This run uses the IHP SG13G2 PDK with a modified .lib file. The gates' delay, capacitance and power values were changed, so the results differ from those of the original IHP SG13G2. The other PDK files (.lef, .gds, wire RC) are unchanged.

<file path="src/rtl/corr_dump_engine.sv">
// Correlator dump capture engine: services channel dumps round-robin, squares E/P/L I/Q with one
// shared multiplier and queues tagged power records. Define CORR_DUMP_IQ_EN to append IP/QP.
module corr_dump_engine #(
    parameter int unsigned NUM_CH     = 4,
    parameter int unsigned ACC_W      = 16,
    parameter int unsigned FIFO_DEPTH = 8,
    localparam int unsigned CH_W  = (NUM_CH > 1) ? $clog2(NUM_CH) : 1,
    localparam int unsigned PW    = 2 * ACC_W,
    localparam int unsigned LVL_W = $clog2(FIFO_DEPTH) + 1,
`ifdef CORR_DUMP_IQ_EN
    localparam int unsigned IQ_W  = 2 * ACC_W,
`else
    localparam int unsigned IQ_W  = 0,
`endif
    localparam int unsigned REC_W = CH_W + 8 + 3 * PW + IQ_W
) (
    input  logic                      clk,
    input  logic                      hw_rst,
    input  logic [NUM_CH-1:0]         ch_dump,
    input  logic [NUM_CH*6*ACC_W-1:0] acc_flat,
    output logic                      rec_valid,
    input  logic                      rec_ready,
    output logic [REC_W-1:0]          rec_data,
    output logic [LVL_W-1:0]          fifo_level,
    output logic                      ovf,
    output logic [7:0]                drop_cnt,
    input  logic                      clr_ovf,
    output logic                      irq
);

    localparam int unsigned AW = $clog2(FIFO_DEPTH);

    typedef enum logic [1:0] {StIdle, StLatch, StMul, StPush} state_e;

    state_e                   state;
    logic [NUM_CH-1:0]        pending;
    logic [7:0]               seq [NUM_CH];
    logic [CH_W-1:0]          ptr;
    logic [CH_W-1:0]          cur_ch;
    logic signed [ACC_W-1:0]  snap [6];
    logic [7:0]               snap_seq;
    logic [2:0]               mul_idx;
    logic [PW-1:0]            pow_e, pow_p, pow_l;
    logic [REC_W-1:0]         mem [FIFO_DEPTH];
    logic [AW-1:0]            wr_ptr, rd_ptr;
    logic [LVL_W-1:0]         level;

    // Round-robin pick: lowest pending index at or above ptr, else lowest overall.
    logic [CH_W-1:0] sel_ch, lo_ch, hi_ch;
    logic            sel_found, hi_found;

    always_comb begin
        lo_ch     = '0;
        hi_ch     = '0;
        sel_found = 1'b0;
        hi_found  = 1'b0;
        for (int c = NUM_CH - 1; c >= 0; c--) begin
            if (pending[c]) begin
                lo_ch     = CH_W'(c);
                sel_found = 1'b1;
                if (c >= int'(ptr)) begin
                    hi_ch    = CH_W'(c);
                    hi_found = 1'b1;
                end
            end
        end
        sel_ch = hi_found ? hi_ch : lo_ch;
    end

    logic signed [ACC_W-1:0] lat_val [6];
    logic [7:0]              lat_seq;

    always_comb begin
        lat_seq = '0;
        for (int k = 0; k < 6; k++) lat_val[k] = '0;
        for (int c = 0; c < NUM_CH; c++) begin
            if (CH_W'(c) == cur_ch) begin
                lat_seq = seq[c];
                for (int k = 0; k < 6; k++) lat_val[k] = acc_flat[(c * 6 + k) * ACC_W +: ACC_W];
            end
        end
    end

    logic signed [ACC_W-1:0] mul_op;
    logic signed [PW-1:0]    mul_ext;
    logic [PW-1:0]           mul_sq;

    always_comb begin
        mul_op = snap[0];
        case (mul_idx)
            3'd1:    mul_op = snap[1];
            3'd2:    mul_op = snap[2];
            3'd3:    mul_op = snap[3];
            3'd4:    mul_op = snap[4];
            3'd5:    mul_op = snap[5];
            default: ;
        endcase
        mul_ext = PW'(mul_op);
        mul_sq  = mul_ext * mul_ext;
    end

    logic fifo_full, push, push_drop, pop;

    assign fifo_full  = (level == LVL_W'(FIFO_DEPTH));
    assign push       = (state == StPush) && !fifo_full;
    assign push_drop  = (state == StPush) && fifo_full;
    assign rec_valid  = (level != '0);
    assign pop        = rec_valid && rec_ready;
    assign fifo_level = level;
    assign rec_data   = rec_valid ? mem[rd_ptr] : '0;

    // A dump landing on the channel being latched re-arms it and is not counted as a miss.
    logic [NUM_CH-1:0] pending_d;
    logic [5:0]        loss_cnt;
    logic [8:0]        drop_sum;
    logic [7:0]        drop_d;
    logic              ovf_d;

    always_comb begin
        pending_d = pending;
        loss_cnt  = 6'(push_drop);
        for (int c = 0; c < NUM_CH; c++) begin
            if ((state == StLatch) && (CH_W'(c) == cur_ch)) begin
                pending_d[c] = 1'b0;
            end else if (ch_dump[c] && pending[c]) begin
                loss_cnt = loss_cnt + 6'd1;
            end
            if (ch_dump[c]) pending_d[c] = 1'b1;
        end
        drop_sum = 9'(clr_ovf ? 8'd0 : drop_cnt) + 9'(loss_cnt);
        drop_d   = (drop_sum > 9'd255) ? 8'hff : drop_sum[7:0];
        ovf_d    = (ovf & ~clr_ovf) | (loss_cnt != 6'd0);
    end

    logic [REC_W-1:0] rec_new;
`ifdef CORR_DUMP_IQ_EN
    assign rec_new = {cur_ch, snap_seq, pow_e, pow_p, pow_l, snap[2], snap[3]};
`else
    assign rec_new = {cur_ch, snap_seq, pow_e, pow_p, pow_l};
`endif

    always_ff @(posedge clk) begin
        if (hw_rst) begin
            state    <= StIdle;
            pending  <= '0;
            for (int c = 0; c < NUM_CH; c++) seq[c] <= '0;
            ptr      <= '0;
            cur_ch   <= '0;
            for (int k = 0; k < 6; k++) snap[k] <= '0;
            snap_seq <= '0;
            mul_idx  <= '0;
            pow_e    <= '0;
            pow_p    <= '0;
            pow_l    <= '0;
            wr_ptr   <= '0;
            rd_ptr   <= '0;
            level    <= '0;
            ovf      <= 1'b0;
            drop_cnt <= '0;
            irq      <= 1'b0;
        end else begin
            pending  <= pending_d;
            for (int c = 0; c < NUM_CH; c++) begin
                if (ch_dump[c]) seq[c] <= seq[c] + 8'd1;
            end
            ovf      <= ovf_d;
            drop_cnt <= drop_d;
            irq      <= (level != '0);

            unique case (state)
                StIdle: begin
                    if (sel_found) begin
                        cur_ch <= sel_ch;
                        state  <= StLatch;
                    end
                end
                StLatch: begin
                    for (int k = 0; k < 6; k++) snap[k] <= lat_val[k];
                    snap_seq <= lat_seq;
                    pow_e    <= '0;
                    pow_p    <= '0;
                    pow_l    <= '0;
                    mul_idx  <= '0;
                    ptr      <= (cur_ch == CH_W'(NUM_CH - 1)) ? '0 : cur_ch + 1'b1;
                    state    <= StMul;
                end
                StMul: begin
                    unique case (mul_idx[2:1])
                        2'd0:    pow_e <= pow_e + mul_sq;
                        2'd1:    pow_p <= pow_p + mul_sq;
                        default: pow_l <= pow_l + mul_sq;
                    endcase
                    mul_idx <= mul_idx + 3'd1;
                    if (mul_idx == 3'd5) state <= StPush;
                end
                StPush:  state <= StIdle;
                default: state <= StIdle;
            endcase

            if (push) begin
                mem[wr_ptr] <= rec_new;
                wr_ptr      <= wr_ptr + 1'b1;
            end
            if (pop) rd_ptr <= rd_ptr + 1'b1;
            level <= level + LVL_W'(push) - LVL_W'(pop);
        end
    end

endmodule

</file>
<file path="config.mk">
export PLATFORM = ihp-sg13g2
export DESIGN_NAME = corr_dump_engine
export DESIGN_NICKNAME = d
export VERILOG_FILES = /design/src/rtl/corr_dump_engine.sv
export SDC_FILE = /design/constraint.sdc
export NUM_CORES = 2
export LEC_CHECK = 0
export BUFFER_PORTS_ARGS = -buffer_cell sg13g2_buf_2
export CORE_UTILIZATION = 54
export CTS_BUF_LIST = sg13g2_buf_4
export DETAILED_ROUTE_END_ITERATION = 8
export LIB_FILES = /design/modified/sg13g2_stdcell_typ_1p20V_25C.lib
export PLACE_DENSITY_LB_ADDON = 0.1
export RECOVER_POWER = 25
export SLEW_MARGIN = 20
export SYNTH_ARGS = -nofsm -noshare
export SYNTH_HDL_FRONTEND = slang
export SYNTH_SLANG_ARGS = --single-unit
</file>
<file path="constraint.sdc">
create_clock -name clk -period 17.2 [get_ports clk]
set_clock_uncertainty 0.2 [all_clocks]
set_input_delay 0 -clock clk [delete_from_list [all_inputs] [get_ports clk]]
set_output_delay 0 -clock clk [all_outputs]
set_load 0.05 [all_outputs]
</file>
<file path="ihp-sg13g2_excerpts/config.mk">
# Some lines of ihp-sg13g2/config.mk
# The design's config.mk overrides what is set with ?=.
export DONT_USE_CELLS += \
sg13g2_lgcp_1 \
sg13g2_sighold \
sg13g2_slgcp_1 \
sg13g2_dfrbp_2
export CORE_MARGIN ?= 17.5
export PLACE_DENSITY ?= 0.65
export MIN_ROUTING_LAYER    ?= Metal2
export MAX_ROUTING_LAYER    ?= Metal5
</file>
<file path="ihp-sg13g2_excerpts/tech.lef">
# Some lines of ihp-sg13g2/lef/sg13g2_tech.lef
LAYER Metal2
  TYPE ROUTING ;
  DIRECTION VERTICAL ;
  PITCH 0.48 ;
  WIDTH 0.20 ;
END Metal2
LAYER Metal3
  TYPE ROUTING ;
  DIRECTION HORIZONTAL ;
  PITCH 0.42 ;
  WIDTH 0.20 ;
END Metal3
LAYER Metal4
  TYPE ROUTING ;
  DIRECTION VERTICAL ;
  PITCH 0.48 ;
  WIDTH 0.20 ;
END Metal4
LAYER Metal5
  TYPE ROUTING ;
  DIRECTION HORIZONTAL ;
  PITCH 0.42 ;
  WIDTH 0.20 ;
END Metal5
# Some lines of ihp-sg13g2/lef/sg13g2_stdcell.lef
SITE CoreSite
  CLASS CORE ;
  SIZE 0.48 BY 3.78 ;
END CoreSite
</file>
<file path="ihp-sg13g2_excerpts/setRC.tcl">
# Some lines of ihp-sg13g2/setRC.tcl
# kohm/um and pF/um, for estimates until the routed wires are extracted.
set_layer_rc -layer Metal2 -resistance 2.53519E-03 -capacitance 1.69121E-04
set_layer_rc -layer Metal3 -resistance 1.54329E-03 -capacitance 1.82832E-04
set_layer_rc -layer Metal4 -resistance 6.31424E-04 -capacitance 1.66454E-04
set_layer_rc -layer Metal5 -resistance 6.84051E-04 -capacitance 8.57431E-05
set_wire_rc -signal -resistance 2.07259E-03 -capacitance 1.73072E-04
set_wire_rc -clock -resistance 2.48603E-03 -capacitance 1.44812E-04
</file>
<file path="ihp-sg13g2_excerpts/modified/cells.lib">
/* modified .lib (not the original values) */
/* Excerpt of the modified library that the flow read. Cells: for some kinds of gate, the type with
   the most instances after synthesis. It also covers part of the worst setup path after synthesis.
   Delay tables are given for some arcs of that path, cut to the rows and columns near its slews and
   loads. Of an arc's conditions, only those that set its delay on the path are kept. The other
   tables are samples, cut to their first index points. Everything else is left out. */
/* /design/modified/sg13g2_stdcell_typ_1p20V_25C.lib (modified) */
library (sg13g2_stdcell_typ_1p20V_25C) {
  delay_model : table_lookup;
  capacitive_load_unit (1,pf);
  leakage_power_unit : "1pW";
  time_unit : "1ns";
  voltage_unit : "1V";
  input_threshold_pct_fall : 50;
  input_threshold_pct_rise : 50;
  nom_voltage : 1.2;
  output_threshold_pct_fall : 50;
  output_threshold_pct_rise : 50;
  slew_lower_threshold_pct_fall : 20;
  slew_lower_threshold_pct_rise : 20;
  slew_upper_threshold_pct_fall : 80;
  slew_upper_threshold_pct_rise : 80;
  power_lut_template (POWER_7x7ds1) {
    variable_1 : input_transition_time;
    variable_2 : total_output_net_capacitance;
  }
  lu_table_template (TIMING_DELAY_7x7ds1) {
    variable_1 : input_net_transition;
    variable_2 : total_output_net_capacitance;
  }
  power_lut_template (passive_POWER_7x1ds1) {
    variable_1 : input_transition_time;
  }
  cell (sg13g2_a21oi_1) {
    area : 9.072;
    cell_leakage_power : 160.268;
    pin (Y) {
      direction : "output";
      function : "!((A1*A2)+B1)";
      max_capacitance : 0.3;
    }
    pin (A1) {
      direction : "input";
      capacitance : 0.00340573;
    }
    pin (A2) {
      direction : "input";
      capacitance : 0.00344592;
    }
    pin (B1) {
      direction : "input";
      capacitance : 0.00325247;
    }
  }
  cell (sg13g2_a221oi_1) {
    area : 14.5152;
    pin (Y) {
      direction : "output";
      function : "!((A1*A2)+(B1*B2)+C1)";
      max_capacitance : 0.3;
      timing () {
        related_pin : "B2";
        timing_sense : negative_unate;
        timing_type : combinational;
        when : "(A1 * !A2 * B1 * !C1)";
        cell_rise (TIMING_DELAY_7x7ds1) {
          index_1 ("0.0186, 0.0966, 0.174");
          index_2 ("0.001, 0.0234");
          values ( \
            "0.196425, 0.561627", \
            "0.249369, 0.61779", \
            "0.288205, 0.666744" \
          );
        }
      }
    }
    pin (A1) {
      direction : "input";
      capacitance : 0.0033522;
    }
    pin (A2) {
      direction : "input";
      capacitance : 0.00339279;
    }
    pin (B1) {
      direction : "input";
      capacitance : 0.00330472;
    }
    pin (B2) {
      direction : "input";
      capacitance : 0.00341327;
    }
    pin (C1) {
      direction : "input";
      capacitance : 0.00322717;
    }
  }
  cell (sg13g2_and2_1) {
    area : 9.072;
    cell_leakage_power : 254.579;
    pin (X) {
      direction : "output";
      function : "(A*B)";
      max_capacitance : 0.3;
      timing () {
        related_pin : "A";
        timing_sense : positive_unate;
        timing_type : combinational;
        cell_rise (TIMING_DELAY_7x7ds1) {
          index_1 ("0.0186, 0.0966");
          index_2 ("0.001, 0.0234, 0.039");
          values ( \
            "0.0934795, 0.190466, 0.252087", \
            "0.138867, 0.237225, 0.29874" \
          );
        }
      }
    }
    pin (A) {
      direction : "input";
      capacitance : 0.00274596;
    }
    pin (B) {
      direction : "input";
      capacitance : 0.00273901;
    }
  }
  cell (sg13g2_buf_1) {
    area : 7.2576;
    cell_leakage_power : 122.452;
    pin (X) {
      direction : "output";
      function : "A";
      max_capacitance : 0.3;
    }
    pin (A) {
      direction : "input";
      capacitance : 0.0028066;
    }
  }
  cell (sg13g2_buf_8) {
    area : 23.5872;
    pin (X) {
      direction : "output";
      function : "A";
      max_capacitance : 2.4;
      timing () {
        related_pin : "A";
        timing_sense : positive_unate;
        timing_type : combinational;
        cell_rise (TIMING_DELAY_7x7ds1) {
          index_1 ("0.0186, 0.0966, 0.174");
          index_2 ("0.001, 0.1872");
          values ( \
            "0.0815708, 0.187918", \
            "0.136771, 0.244835", \
            "0.172683, 0.283614" \
          );
        }
      }
    }
    pin (A) {
      direction : "input";
      capacitance : 0.0106216;
    }
  }
  cell (sg13g2_dfrbpq_1) {
    area : 48.9888;
    cell_leakage_power : 1138.45;
    pin (Q) {
      direction : "output";
      function : "IQ";
      max_capacitance : 0.3;
      timing () {
        related_pin : "CLK";
        timing_sense : non_unate;
        timing_type : rising_edge;
        cell_rise (TIMING_DELAY_7x7ds1) {
          index_1 ("0.0186, 0.0966, 0.174");
          index_2 ("0.001, 0.0234");
          values ( \
            "0.186011, 0.263652", \
            "0.230721, 0.309045", \
            "0.261267, 0.339448" \
          );
        }
      }
    }
    pin (CLK) {
      direction : "input";
      capacitance : 0.00337901;
      internal_power () {
        rise_power (passive_POWER_7x1ds1) {
          index_1 ("0.0186, 0.0966, 0.174");
          values ( \
            "0.0101631, 0.00980766, 0.00983195" \
          );
        }
      }
    }
    pin (D) {
      direction : "input";
      capacitance : 0.00173194;
    }
    pin (RESET_B) {
      direction : "input";
      capacitance : 0.00620573;
    }
    ff (IQ,IQN) {
      clear : "RESET_B'";
      clocked_on : "CLK";
      next_state : "D";
    }
  }
  cell (sg13g2_inv_1) {
    area : 5.4432;
    cell_leakage_power : 77.4939;
    pin (Y) {
      direction : "output";
      function : "!(A)";
      max_capacitance : 0.3;
      timing () {
        related_pin : "A";
        timing_sense : negative_unate;
        timing_type : combinational;
        cell_rise (TIMING_DELAY_7x7ds1) {
          index_1 ("0.0186, 0.0966");
          index_2 ("0.001, 0.0234, 0.039");
          values ( \
            "0.0217986, 0.0899907, 0.135825", \
            "0.0422234, 0.135022, 0.182683" \
          );
        }
      }
    }
    pin (A) {
      direction : "input";
      capacitance : 0.00344094;
    }
  }
  cell (sg13g2_mux2_1) {
    area : 18.144;
    cell_leakage_power : 288.217;
    pin (X) {
      direction : "output";
      function : "(!S*A0)+(S*A1)";
      max_capacitance : 0.3;
      timing () {
        related_pin : "S";
        timing_sense : negative_unate;
        timing_type : combinational;
        when : "(A0 * !A1)";
        cell_fall (TIMING_DELAY_7x7ds1) {
          index_1 ("0.0186, 0.0966");
          index_2 ("0.001, 0.0234, 0.039");
          values ( \
            "0.188506, 0.27837, 0.327503", \
            "0.233909, 0.323676, 0.372975" \
          );
        }
      }
      internal_power () {
        related_pin : "S";
        rise_power (POWER_7x7ds1) {
          index_1 ("0.0186, 0.0966, 0.174");
          index_2 ("0.001, 0.0234, 0.039");
          values ( \
            "0.0121629, 0.0126729, 0.0127097", \
            "0.0120405, 0.0125246, 0.0126029", \
            "0.0119987, 0.0123879, 0.0124705" \
          );
        }
      }
    }
    pin (A0) {
      direction : "input";
      capacitance : 0.00342008;
    }
    pin (A1) {
      direction : "input";
      capacitance : 0.00354807;
    }
    pin (S) {
      direction : "input";
      capacitance : 0.00621188;
    }
  }
  cell (sg13g2_nand2_1) {
    area : 7.2576;
    cell_leakage_power : 104.807;
    pin (Y) {
      direction : "output";
      function : "!(A*B)";
      max_capacitance : 0.3;
      internal_power () {
        related_pin : "B";
        rise_power (POWER_7x7ds1) {
          index_1 ("0.0186, 0.0966, 0.174");
          index_2 ("0.001, 0.0234, 0.039");
          values ( \
            "0.00287722, 0.00309485, 0.00305844", \
            "0.00265221, 0.00289405, 0.00290172", \
            "0.00282381, 0.0028031, 0.00285783" \
          );
        }
      }
    }
    pin (A) {
      direction : "input";
      capacitance : 0.00401144;
    }
    pin (B) {
      direction : "input";
      capacitance : 0.00413959;
    }
  }
  cell (sg13g2_nand2_2) {
    area : 10.8864;
    pin (Y) {
      direction : "output";
      function : "!(A*B)";
      max_capacitance : 0.6;
      timing () {
        related_pin : "A";
        timing_sense : negative_unate;
        timing_type : combinational;
        cell_rise (TIMING_DELAY_7x7ds1) {
          index_1 ("0.0966, 0.174, 0.3294");
          index_2 ("0.001, 0.0468");
          values ( \
            "0.0643036, 0.213431", \
            "0.0790743, 0.268889", \
            "0.0967822, 0.355326" \
          );
        }
      }
    }
    pin (A) {
      direction : "input";
      capacitance : 0.00777235;
    }
    pin (B) {
      direction : "input";
      capacitance : 0.00794125;
    }
  }
  cell (sg13g2_nor2_1) {
    area : 7.2576;
    cell_leakage_power : 126.873;
    pin (Y) {
      direction : "output";
      function : "!(A+B)";
      max_capacitance : 0.3;
      timing () {
        related_pin : "B";
        timing_sense : negative_unate;
        timing_type : combinational;
        cell_rise (TIMING_DELAY_7x7ds1) {
          index_1 ("0.0186, 0.0966");
          index_2 ("0.001, 0.0234, 0.039");
          values ( \
            "0.0382792, 0.181315, 0.278615", \
            "0.0629838, 0.219443, 0.316851" \
          );
        }
      }
    }
    pin (A) {
      direction : "input";
      capacitance : 0.00352719;
    }
    pin (B) {
      direction : "input";
      capacitance : 0.00338611;
    }
  }
  cell (sg13g2_o21ai_1) {
    area : 9.072;
    cell_leakage_power : 284.94;
    pin (Y) {
      direction : "output";
      function : "!((A1+A2)*B1)";
      max_capacitance : 0.3;
      timing () {
        related_pin : "A1";
        timing_sense : negative_unate;
        timing_type : combinational;
        cell_fall (TIMING_DELAY_7x7ds1) {
          index_1 ("0.174, 0.3294, 0.6408");
          index_2 ("0.001, 0.0234");
          values ( \
            "0.103369, 0.237243", \
            "0.12819, 0.292731", \
            "0.158231, 0.377727" \
          );
        }
      }
    }
    pin (A1) {
      direction : "input";
      capacitance : 0.00502361;
    }
    pin (A2) {
      direction : "input";
      capacitance : 0.00497749;
    }
    pin (B1) {
      direction : "input";
      capacitance : 0.00478235;
    }
  }
  cell (sg13g2_or2_1) {
    area : 9.072;
    cell_leakage_power : 116.044;
    pin (X) {
      direction : "output";
      function : "(A+B)";
      max_capacitance : 0.3;
    }
    pin (A) {
      direction : "input";
      capacitance : 0.00261688;
    }
    pin (B) {
      direction : "input";
      capacitance : 0.00243495;
    }
  }
  cell (sg13g2_or3_1) {
    area : 12.7008;
    pin (X) {
      direction : "output";
      function : "(A+B+C)";
      max_capacitance : 0.3;
      timing () {
        related_pin : "C";
        timing_sense : positive_unate;
        timing_type : combinational;
        cell_rise (TIMING_DELAY_7x7ds1) {
          index_1 ("0.0966, 0.174");
          index_2 ("0.001, 0.0234");
          values ( \
            "0.0972796, 0.167651", \
            "0.121191, 0.192806" \
          );
        }
      }
    }
    pin (A) {
      direction : "input";
      capacitance : 0.00274988;
    }
    pin (B) {
      direction : "input";
      capacitance : 0.00267929;
    }
    pin (C) {
      direction : "input";
      capacitance : 0.00254726;
    }
  }
  cell (sg13g2_tiehi) {
    area : 7.2576;
    cell_leakage_power : 71.4213;
    pin (L_HI) {
      direction : "output";
      function : "1";
    }
  }
  cell (sg13g2_xnor2_1) {
    area : 14.5152;
    cell_leakage_power : 432.383;
    pin (Y) {
      direction : "output";
      function : "!(A^B)";
      max_capacitance : 0.3;
      timing () {
        related_pin : "B";
        timing_sense : positive_unate;
        timing_type : combinational;
        when : "A";
        cell_fall (TIMING_DELAY_7x7ds1) {
          index_1 ("0.0966, 0.174");
          index_2 ("0.001, 0.0234");
          values ( \
            "0.184006, 0.349789", \
            "0.220804, 0.388635" \
          );
        }
      }
    }
    pin (A) {
      direction : "input";
      capacitance : 0.00567801;
    }
    pin (B) {
      direction : "input";
      capacitance : 0.00513919;
    }
  }
}
</file>
Results with the modified .lib:
Word level (Yosys, flattened, before mapping)
Memories as Yosys holds them, arrays and structs flattened. A register that Yosys moved wholly into a read port is not among the register bits.
Index checks and enable logic that the tools add are counted.
{"block": "word_totals", "register_bits": 137, "ramBits": 976, "mem_count": 3}
{"block": "op_classes", "add_sub_neg": 18, "mul": 1, "order_cmp": 4, "n_eq_ne": 19, "mux": 92, "bitwise_logic": 13, "n_reduce_logical": 28}
{"memory": "mem", "words": 8, "width": 106, "read_ports": 1, "rd_clocked_by_memory_dff": 1, "write_ports": 1, "line_no": "44", "source": "logic [REC_W-1:0] mem [FIFO_DEPTH];"}
{"memory": "snap", "words": 6, "width": 16, "read_ports": 6, "rd_clocked_by_memory_dff": 0, "write_ports": 6, "line_no": "40", "source": "logic signed [ACC_W-1:0] snap [6];"}
{"memory": "seq", "words": 4, "width": 8, "read_ports": 4, "rd_clocked_by_memory_dff": 0, "write_ports": 4, "line_no": "37", "source": "logic [7:0] seq [NUM_CH];"}
{"operator": "2-to-1 mux 96 bit", "n": 4}
{"operator": "case mux 32 bit (2 select lines)", "n": 3}
{"operator": "2-to-1 mux 106 bit", "n": 1}
{"operator": "adder 32 bit", "n": 3}
{"operator": "2-to-1 mux 16 bit", "n": 6}
{"operator": "2-to-1 mux 32 bit", "n": 3}
{"operator": "2-to-1 mux 8 bit", "n": 10}
{"operator": "case mux 16 bit (5 select lines)", "n": 1}
{"operator": "2-to-1 mux 1 bit", "n": 38}
{"operator": "2-to-1 mux 6 bit", "n": 6}
{"operator": "adder 8 x 1 -> 8 bit (second input constant)", "n": 4}
{"operator": "multiplier 16 x 16 -> 32 bit", "n": 1}
{"operator": "2-to-1 mux 2 bit", "n": 16}
{"operator": "adder 6 x 1 -> 6 bit (second input constant)", "n": 3}
{"operator": "logical AND 1 bit", "n": 11}
{"operator": "OR 1 bit", "n": 11}
{"operator": "AND reduction 2 bit", "n": 5}
{"operator": "nonzero test 2 bit", "n": 5}
{"operator": "adder 3 x 1 -> 3 bit (second input constant)", "n": 3}
{"operator": "adder 8 x 6 -> 9 bit", "n": 1}
{"operator": "> comparator 9 x 8 -> 1 bit (second input constant)", "n": 1}
{"operator": "case mux 2 bit (4 select lines)", "n": 1}
{"operator": "equality test 2 bit (second input constant)", "n": 3}
{"operator": "equality test 3 x 2 -> 1 bit (second input constant)", "n": 2}
{"operator": "other kinds (23)", "n": 33}

Depth between registers and ports, before layout
{"block": "depth", "ltp_word": 17, "depth_mapped": 54, "mapped_depth_nobuf": 36}

Least setup slack after synthesis
No wires, ideal clock.
{"block": "synth_timing", "path_type": "reg-to-reg", "from": "register mul_idx[0]", "to": "register pow_l[31]", "arrival_ps": 10570, "setup_slack_ps": 6281, "stages_incl_launch_ff": 49, "path_buffers": 12, "synth_period_minus_slack_ps": 10919, "path_cell_list": "dfrbpq_1 -> buf_8 -> buf_16 -> mux2_1 -> a221oi_1 -> o21ai_1 -> buf_4 -> a221oi_1 -> buf_1 -> or3_1 -> nand4_1 -> xnor2_1 -> xnor2_1 -> mux2_1 -> mux2_1 -> buf_8 -> buf_16 -> and3_1 -> [13 not listed] -> a21o_1 -> buf_2 -> a221oi_1 -> nor4_2 -> a21oi_2 -> a21o_1 -> nand3_1 -> a21oi_2 -> o21ai_1 -> nand2_2 -> a21oi_2 -> a221oi_1 -> buf_2 -> a21oi_2 -> o21ai_1 -> a21oi_2 -> xnor2_1 -> nor2_1"}
{"block": "synth_between", "elab_chain_len": 6}
{"element": "start, declared", "line_no": "42", "source": "logic [2:0] mul_idx;"}
{"element": "start signal, assigned", "line_no": "193", "source": "mul_idx <= mul_idx + 3'd1;"}
{"element": "equality test 3 bit, or another cell as far along", "line_no": "90", "source": "case (mul_idx)"}
{"element": "case mux 16 bit (5 select lines) *", "line_no": "90"}
{"element": "multiplier 16 x 16 -> 32 bit *", "line_no": "99", "source": "mul_sq = mul_ext * mul_ext;"}
{"element": "adder 32 bit *", "line_no": "191", "source": "default: pow_l <= pow_l + mul_sq;"}
{"element": "2-to-1 mux 32 bit *", "line_no": "188", "source": "unique case (mul_idx[2:1])"}
{"element": "case mux 32 bit (2 select lines) *", "line_no": "170", "source": "unique case (state)"}
{"element": "end signal, assigned", "line_no": "191"}
{"element": "end, declared", "line_no": "43", "source": "logic [PW-1:0] pow_e, pow_p, pow_l;"}
Every way passes the cells marked *; elsewhere a longest branch is shown, timed or not. The select of a mux whose other input is x is not followed.
A chain may end at the register's enable or synchronous reset.

Worst setup path after layout
{"block": "layout_timing", "from": "register mul_idx[0]", "to": "register pow_e[30]"}
{"block": "layout_between", "elab_chain_len": 6}
{"element": "equality test 3 bit, or another cell as far along", "line_no": "90"}
{"element": "case mux 16 bit (5 select lines) *", "line_no": "90"}
{"element": "multiplier 16 x 16 -> 32 bit *", "line_no": "99"}
{"element": "adder 32 bit *", "line_no": "189", "source": "2'd0: pow_e <= pow_e + mul_sq;"}
{"element": "2-to-1 mux 32 bit *", "line_no": "188"}
{"element": "case mux 32 bit (2 select lines) *", "line_no": "170"}
{"element": "end signal, assigned", "line_no": "189"}
{"element": "end, declared", "line_no": "43"}
Marks and branches as above.

Use of the excerpt's cells after synthesis
{"cell": "dfrbpq_1", "n": 1116, "total_area_um2": 54671.5}
{"cell": "nand2_1", "n": 1101, "total_area_um2": 7990.6}
{"cell": "o21ai_1", "n": 825, "total_area_um2": 7484.4}
{"cell": "buf_1", "n": 737, "total_area_um2": 5348.9}
{"cell": "mux2_1", "n": 593, "total_area_um2": 10759.4}
{"cell": "a21oi_1", "n": 555, "total_area_um2": 5035.0}
{"cell": "nor2_1", "n": 493, "total_area_um2": 3578.0}
{"cell": "xnor2_1", "n": 377, "total_area_um2": 5472.2}
{"cell": "a221oi_1", "n": 162, "total_area_um2": 2351.5}
{"cell": "and2_1", "n": 121, "total_area_um2": 1097.7}
{"cell": "inv_1", "n": 111, "total_area_um2": 604.2}
{"cell": "or2_1", "n": 64, "total_area_um2": 580.6}
{"cell": "buf_8", "n": 42, "total_area_um2": 990.7}
{"cell": "or3_1", "n": 39, "total_area_um2": 495.3}
{"cell": "nand2_2", "n": 3, "total_area_um2": 32.7}
{"cell": "tiehi", "n": 1, "total_area_um2": 7.3}
{"cell": "other types (24)", "n": 1695, "total_area_um2": 27356.4}
{"cell": "all cells", "n": 8035, "total_area_um2": 133856.2}

Worst setup path after synthesis, arc by arc
No wires, ideal clock.
{"block": "synth_launch", "path_type": "reg-to-reg", "launch_clock_arrival_ns": 0.0000}
{"cell": "dfrbpq_1", "pins": "CLK->Q", "edge_in_out": "rise->rise", "input_slew_ns": 0.0000, "load_cap_pF": 0.0108, "arc_delay_ns": 0.2092}
{"cell": "buf_8", "pins": "A->X", "edge_in_out": "rise->rise", "input_slew_ns": 0.0652, "load_cap_pF": 0.0341, "arc_delay_ns": 0.1336}
{"cell": "buf_16", "pins": "A->X", "edge_in_out": "rise->rise", "input_slew_ns": 0.0472, "load_cap_pF": 0.0539, "arc_delay_ns": 0.1172}
{"cell": "mux2_1", "pins": "S->X", "edge_in_out": "rise->fall", "input_slew_ns": 0.0416, "load_cap_pF": 0.0067, "arc_delay_ns": 0.2247}
{"cell": "a221oi_1", "pins": "B2->Y", "edge_in_out": "fall->rise", "input_slew_ns": 0.0625, "load_cap_pF": 0.0116, "arc_delay_ns": 0.3993}
{"cell": "o21ai_1", "pins": "B1->Y", "edge_in_out": "rise->fall", "input_slew_ns": 0.3893, "load_cap_pF": 0.0044, "arc_delay_ns": 0.1243}
{"cell": "buf_4", "pins": "A->X", "edge_in_out": "fall->fall", "input_slew_ns": 0.1064, "load_cap_pF": 0.0389, "arc_delay_ns": 0.1894}
{"cell": "a221oi_1", "pins": "A1->Y", "edge_in_out": "fall->rise", "input_slew_ns": 0.0676, "load_cap_pF": 0.0028, "arc_delay_ns": 0.2584}
{"cell": "buf_1", "pins": "A->X", "edge_in_out": "rise->rise", "input_slew_ns": 0.2132, "load_cap_pF": 0.0158, "arc_delay_ns": 0.2276}
{"cell": "or3_1", "pins": "C->X", "edge_in_out": "rise->rise", "input_slew_ns": 0.1129, "load_cap_pF": 0.0044, "arc_delay_ns": 0.1129}
{"cell": "nand4_1", "pins": "C->Y", "edge_in_out": "rise->fall", "input_slew_ns": 0.0351, "load_cap_pF": 0.0128, "arc_delay_ns": 0.2949}
{"cell": "xnor2_1", "pins": "A->Y", "edge_in_out": "fall->rise", "input_slew_ns": 0.2999, "load_cap_pF": 0.0104, "arc_delay_ns": 0.3337}
{"cell": "[25 not listed]"}
{"cell": "nand3_1", "pins": "B->Y", "edge_in_out": "rise->fall", "input_slew_ns": 0.0969, "load_cap_pF": 0.0168, "arc_delay_ns": 0.2987}
{"cell": "a21oi_2", "pins": "A2->Y", "edge_in_out": "fall->rise", "input_slew_ns": 0.2715, "load_cap_pF": 0.0120, "arc_delay_ns": 0.2712}
{"cell": "o21ai_1", "pins": "A1->Y", "edge_in_out": "rise->fall", "input_slew_ns": 0.1999, "load_cap_pF": 0.0111, "arc_delay_ns": 0.1700}
{"cell": "nand2_2", "pins": "A->Y", "edge_in_out": "fall->rise", "input_slew_ns": 0.1177, "load_cap_pF": 0.0221, "arc_delay_ns": 0.1420}
{"cell": "a21oi_2", "pins": "A1->Y", "edge_in_out": "rise->fall", "input_slew_ns": 0.1298, "load_cap_pF": 0.0120, "arc_delay_ns": 0.1829}
{"cell": "a221oi_1", "pins": "B2->Y", "edge_in_out": "fall->rise", "input_slew_ns": 0.1310, "load_cap_pF": 0.0033, "arc_delay_ns": 0.3050}
{"cell": "buf_2", "pins": "A->X", "edge_in_out": "rise->rise", "input_slew_ns": 0.2155, "load_cap_pF": 0.0156, "arc_delay_ns": 0.2199}
{"cell": "a21oi_2", "pins": "A2->Y", "edge_in_out": "rise->fall", "input_slew_ns": 0.0739, "load_cap_pF": 0.0047, "arc_delay_ns": 0.1262}
{"cell": "o21ai_1", "pins": "A2->Y", "edge_in_out": "fall->rise", "input_slew_ns": 0.0968, "load_cap_pF": 0.0065, "arc_delay_ns": 0.1475}
{"cell": "a21oi_2", "pins": "A1->Y", "edge_in_out": "rise->fall", "input_slew_ns": 0.1256, "load_cap_pF": 0.0051, "arc_delay_ns": 0.1479}
{"cell": "xnor2_1", "pins": "B->Y", "edge_in_out": "fall->fall", "input_slew_ns": 0.0971, "load_cap_pF": 0.0033, "arc_delay_ns": 0.2013}
{"cell": "nor2_1", "pins": "B->Y", "edge_in_out": "fall->rise", "input_slew_ns": 0.0861, "load_cap_pF": 0.0017, "arc_delay_ns": 0.0646}
{"block": "synth_capture", "arrival_ns": 10.5698, "required_time_ns": 16.8504, "setup_slack_ns": 6.2805}

Results with the modified .lib:
==> impl_metrics.py <==
metrics = {
    "final_layout": {
        "nets": 10490,
        "syn_to_final_growth_pct": 15.19,
        "drive_above_1_share": 0.07876,
        "antenna_cells_inserted": 0,
    },
    "clock_network": {
        "cts.reportedPaths.clkPinSlew_ns": 0.11,
        "cts_post_setup_buffers_inserted": 0,
        "cts_tree": "built",
        "cts-buffers-inserted": 231,
        "clkLatencyLatePin_ns": 1.24,
        "clockBufferDepth": 4,
        "clockRootBuffer": "sg13g2_buf_4",
        "cts_max_level": 5,
        "cts_num_sinks": 1116,
    },
    "worst_setup_path": {
        "cp-endpoint": "pow_e[30]$_SDFFE_PP0P_",
        "r2r-end": "pow_e[30]$_SDFFE_PP0P_",
        "timing.rr.start": "mul_idx[0]$_SDFFE_PP0P_",
        "crit_top_cell": "sg13g2_a221oi_1",
        "criticalPathCategory": "flop to flop",
        "critical_path.slowest_cell": "sg13g2_a221oi_1",
        "crit_start": "mul_idx[0]$_SDFFE_PP0P_",
        "arrival_ns": 16.65,
        "ff2ff_setup_slack_ns": 1.35,
        "r2r.worst_path.cells": 38,
        "crit_path_start_kind": "flop",
        "worst_path_required_time_ns": 18.01,
        "critical_path.endpoint_type": "flop",
        "cp_max_fo": 8,
        "critPathMaxStageDelay_ns": 1.19,
    },
    "worst_hold_path": {
        "holdCritPathClass": "flop to flop",
    },
    "yosys": {
        "post_synth_num_cell_types": 40,
        "biggest_area_contributors_in_the_synthesized_netlist": "sg13g2_dfrbpq_1, sg13g2_mux4_1, sg13g2_mux2_1",
        "synth-seq-cells": 1116,
        "ys_warn_count": 1,
        "synth_cells": 8035,
        "mappedNetlistArea_sq_mm": 0.1339,
        "synth_top_area_share": 0.4084,
        "top_cell_type_by_total_area_after_synthesis": "sg13g2_dfrbpq_1",
        "synth_area_per_cell_sq_um": 16.66,
        "synth_seq_area_share": 0.4084,
        "synth_flop_cell": "sg13g2_dfrbpq_1",
    },
    "placement": {
        "portBuffers": 512,
        "hpwlAfterDp_mm": 265.4,
        "globalplace.congestion": 0.6943,
    },
    "routing": {
        "post_drt_via_cell_ratio": 6.544,
        "iteration_count_of_the_initial_detailed_routing_pass": 5,
        "vias": 66890,
        "dr.first_iter.drc_count": 5730,
        "remaining_number_of_nets_flagged_by_the_antenna_check_after_routing": 0,
        "detail_route.wirelength_mm": 344.4,
        "remaining_drc_errors": 0,
        "routed_wire_length_per_instance_um": 33.69,
    },
    "sta": {
        "pins_over_their_fanout_limit": 1,
        "finalCritPeriodShare": 0.9213,
        "finalSetupViolations": 0,
        "final_max_slew_viol_count": 0,
        "slew_headroom": 0.4141,
        "final_critical_period_ns": 15.85,
        "achievable-frequency_mhz": 63.10,
        "totalNegativeSetupSlack_ns": 0,
        "finalHoldViolCount": 0,
        "worst_pin_slew_ns": 1.469,
        "setup_repair_after_global_routing_missed_its_margin": "no",
    },
    "die": {
        "die_wd_um": 532.9,
        "starting_density_of_the_core": 0.5436,
        "die_height_um": 532.9,
        "die_area_sq_mm": 0.2840,
        "core_outline_area_sq_mm": 0.2462,
        "core.rowCount": 131,
        "boundaryPins": 513,
        "tapCellCount": 0,
    },
    "global_route": {
        "grt_pass1_vias": 65710,
        "grtUsageTotal": 0.1511,
        "global_route.overflow_total": 0,
        "grt_start_max_net_pins": 17,
        "wire_length_of_the_first_global_routing_pass_mm": 506.0,
        "grt_antenna_before_repair": 1,
    },
    "pwr": {
        "p_leak_nw": 8817,
        "total_power_mw": 6.080,
        "power_density_mw_per_mm2": 39.43,
        "ir_worst_vdd_mv": 1.548,
    },
    "run_status": {
        "status": "finished, violations left",
        "violations": "max-fanout violations",
    },
    "job": {
        "max-cap-violations": 0,
    },
}
worst min-delay path by stage:
stage	startpoint	to	slack [ns]	depth (start not counted)
after floorplan	irq$_SDFF_PP0_	irq	0.11	0
after global placement	ch_dump[1]	pending[1]$_SDFFE_PP0P_	0.13	3
after detailed placement	ch_dump[1]	pending[1]$_SDFFE_PP0P_	0.13	3
after CTS	ch_dump[3]	pending[3]$_SDFFE_PP0P_	0.12	5
after global routing	ch_dump[3]	pending[3]$_SDFFE_PP0P_	0.008	5
final	mem[1][16]$_DFFE_PP_	mem[1][16]$_DFFE_PP_	0.20	2
cell families after synthesis:
| logic type | count (synthesis) | share of synthesized area |
|---|---|---|
| simple gates | 2575 | 0.1600 |
| compound gates | 1796 | 0.1337 |
| buf+inv | 1128 | 0.07219 |
| flops | 1116 | 0.4084 |
| mux | 909 | 0.1703 |
| xor+xnor | 510 | 0.05530 |
| other cells | 1 | 0.00005422 |
routing by layer:
layer | GRT usage | vias to the layer above | wire, um | part of all wire
Metal3 | 0.2301 | 3373 | 145700 | 0.42
Metal5 | 0.0006854 | - | 1000 | 0.0029
Metal2 | 0.3619 | 31100 | 163900 | 0.48
Metal1 | - | 32300 | - | -
Metal4 | 0.02601 | 114 | 33760 | 0.098
through the flow:
| step | cells | instance area [sq um] | hold WS (ns) | setup WS, ns | util |
|---|---|---|---|---|---|
| final | 10220 | 154200 | 0.2020 | 1.353 | 0.6262 |
| after global routing | 10220 | 154200 | 0.007654 | 0.2129 | 0.6262 |
| after CTS | 10220 | 154200 | 0.1235 | 1.747 | 0.6263 |
| after detailed placement | 9467 | 143500 | 0.1336 | 1.881 | 0.5828 |
| after global placement | 9467 | 143500 | 0.1292 | 2.130 | 0.5828 |
| after floorplan | 9150 | 142000 | 0.1083 | 6.281 | - |
layout by cell type, fill, tap and decap left out, types with 162 or more instances in the layout:
| cell type | synthesis | layout |
|---|---|---|
| sg13g2_nand2_1 | 1101 | 1101 |
| sg13g2_buf_1 | 737 | 826 |
| sg13g2_nand2b_1 | 194 | 194 |
| sg13g2_a221oi_1 | 162 | 162 |
| sg13g2_dfrbpq_1 | 1116 | 1116 |
| sg13g2_xnor2_1 | 377 | 377 |
| sg13g2_a21oi_1 | 555 | 555 |
| sg13g2_buf_4 | 79 | 242 |
| sg13g2_tiehi | 1 | 1116 |
| sg13g2_mux2_1 | 593 | 593 |
| sg13g2_inv_1 | 111 | 198 |
| sg13g2_buf_2 | 147 | 499 |
| sg13g2_dlygate4sd3_1 | 0 | 400 |
| sg13g2_mux4_1 | 316 | 316 |
| sg13g2_o21ai_1 | 825 | 825 |
| sg13g2_nand3_1 | 168 | 168 |
| sg13g2_nor2_1 | 493 | 493 |
cell usage after synthesis, types with 38 or more instances:
| library cell | count |
|---|---|
| sg13g2_a21oi_1 | 555 |
| sg13g2_nor4_1 | 38 |
| sg13g2_nand3_1 | 168 |
| sg13g2_buf_1 | 737 |
| sg13g2_nand3b_1 | 40 |
| sg13g2_buf_4 | 79 |
| sg13g2_nor2b_1 | 44 |
| sg13g2_nor3_1 | 102 |
| sg13g2_buf_2 | 147 |
| sg13g2_nor2_1 | 493 |
| sg13g2_a221oi_1 | 162 |
| sg13g2_mux2_1 | 593 |
| sg13g2_nand2b_1 | 194 |
| sg13g2_nand2_1 | 1101 |
| sg13g2_nand4_1 | 72 |
| sg13g2_and2_1 | 121 |
| sg13g2_xor2_1 | 133 |
| sg13g2_a21o_1 | 110 |
| sg13g2_xnor2_1 | 377 |
| sg13g2_mux4_1 | 316 |
| sg13g2_inv_1 | 111 |
| sg13g2_buf_8 | 42 |
| sg13g2_or2_1 | 64 |
| sg13g2_or3_1 | 39 |
| sg13g2_dfrbpq_1 | 1116 |
| sg13g2_o21ai_1 | 825 |
| sg13g2_a22oi_1 | 127 |
| sg13g2_and3_1 | 43 |
final cells by class:
| cell class | count | area [sq um] |
|---|---|---|
| clock buffer | 241 | 3498 |
| clock inverter | 113 | 673.1 |
| fill | 12320 | 92060 |
| inverter | 119 | 662.3 |
| multi-input combinational | 5790 | 69520 |
| sequential | 1116 | 54670 |
| tie | 1116 | 8099 |
| timing repair buffer | 1726 | 17070 |
registers in the layout, indices dropped and copies added (netlist names), 4 cells and up, named ones only:
signal	flops
snap	96
drop_cnt	8
pending	4
seq	32
pow_p	32
snap_seq	8
fifo_level	4
pow_l	32
pow_e	32
mem	848
critical path, delay by kind of cell, from the launching register on:
family / cells / cell delay [ns]
buffers and inverters: 4 / 1.11
muxes: 3 / 0.93
and+or+nand+nor: 6 / 1.34
AOI/OAI and AO/OA: 17 / 7.22
DFF: 1 / 0.32
xor gates and xnor gates: 8 / 4.50
report_power, final:
| group | switching, mW | internal (mW) | total (mW) |
|---|---|---|---|
| Clock | 0.764 | 0.599 | 1.37 |
| Sequential | 0.0379 | 3.25 | 3.29 |
| Combinational | 0.818 | 0.604 | 1.42 |
timing repair:
action	in CTS	in global routing
gates resized for setup	0	0
endpoints found under the hold margin	228	0
hold buffers	400	0
Power figures use the tool's default switching activity.
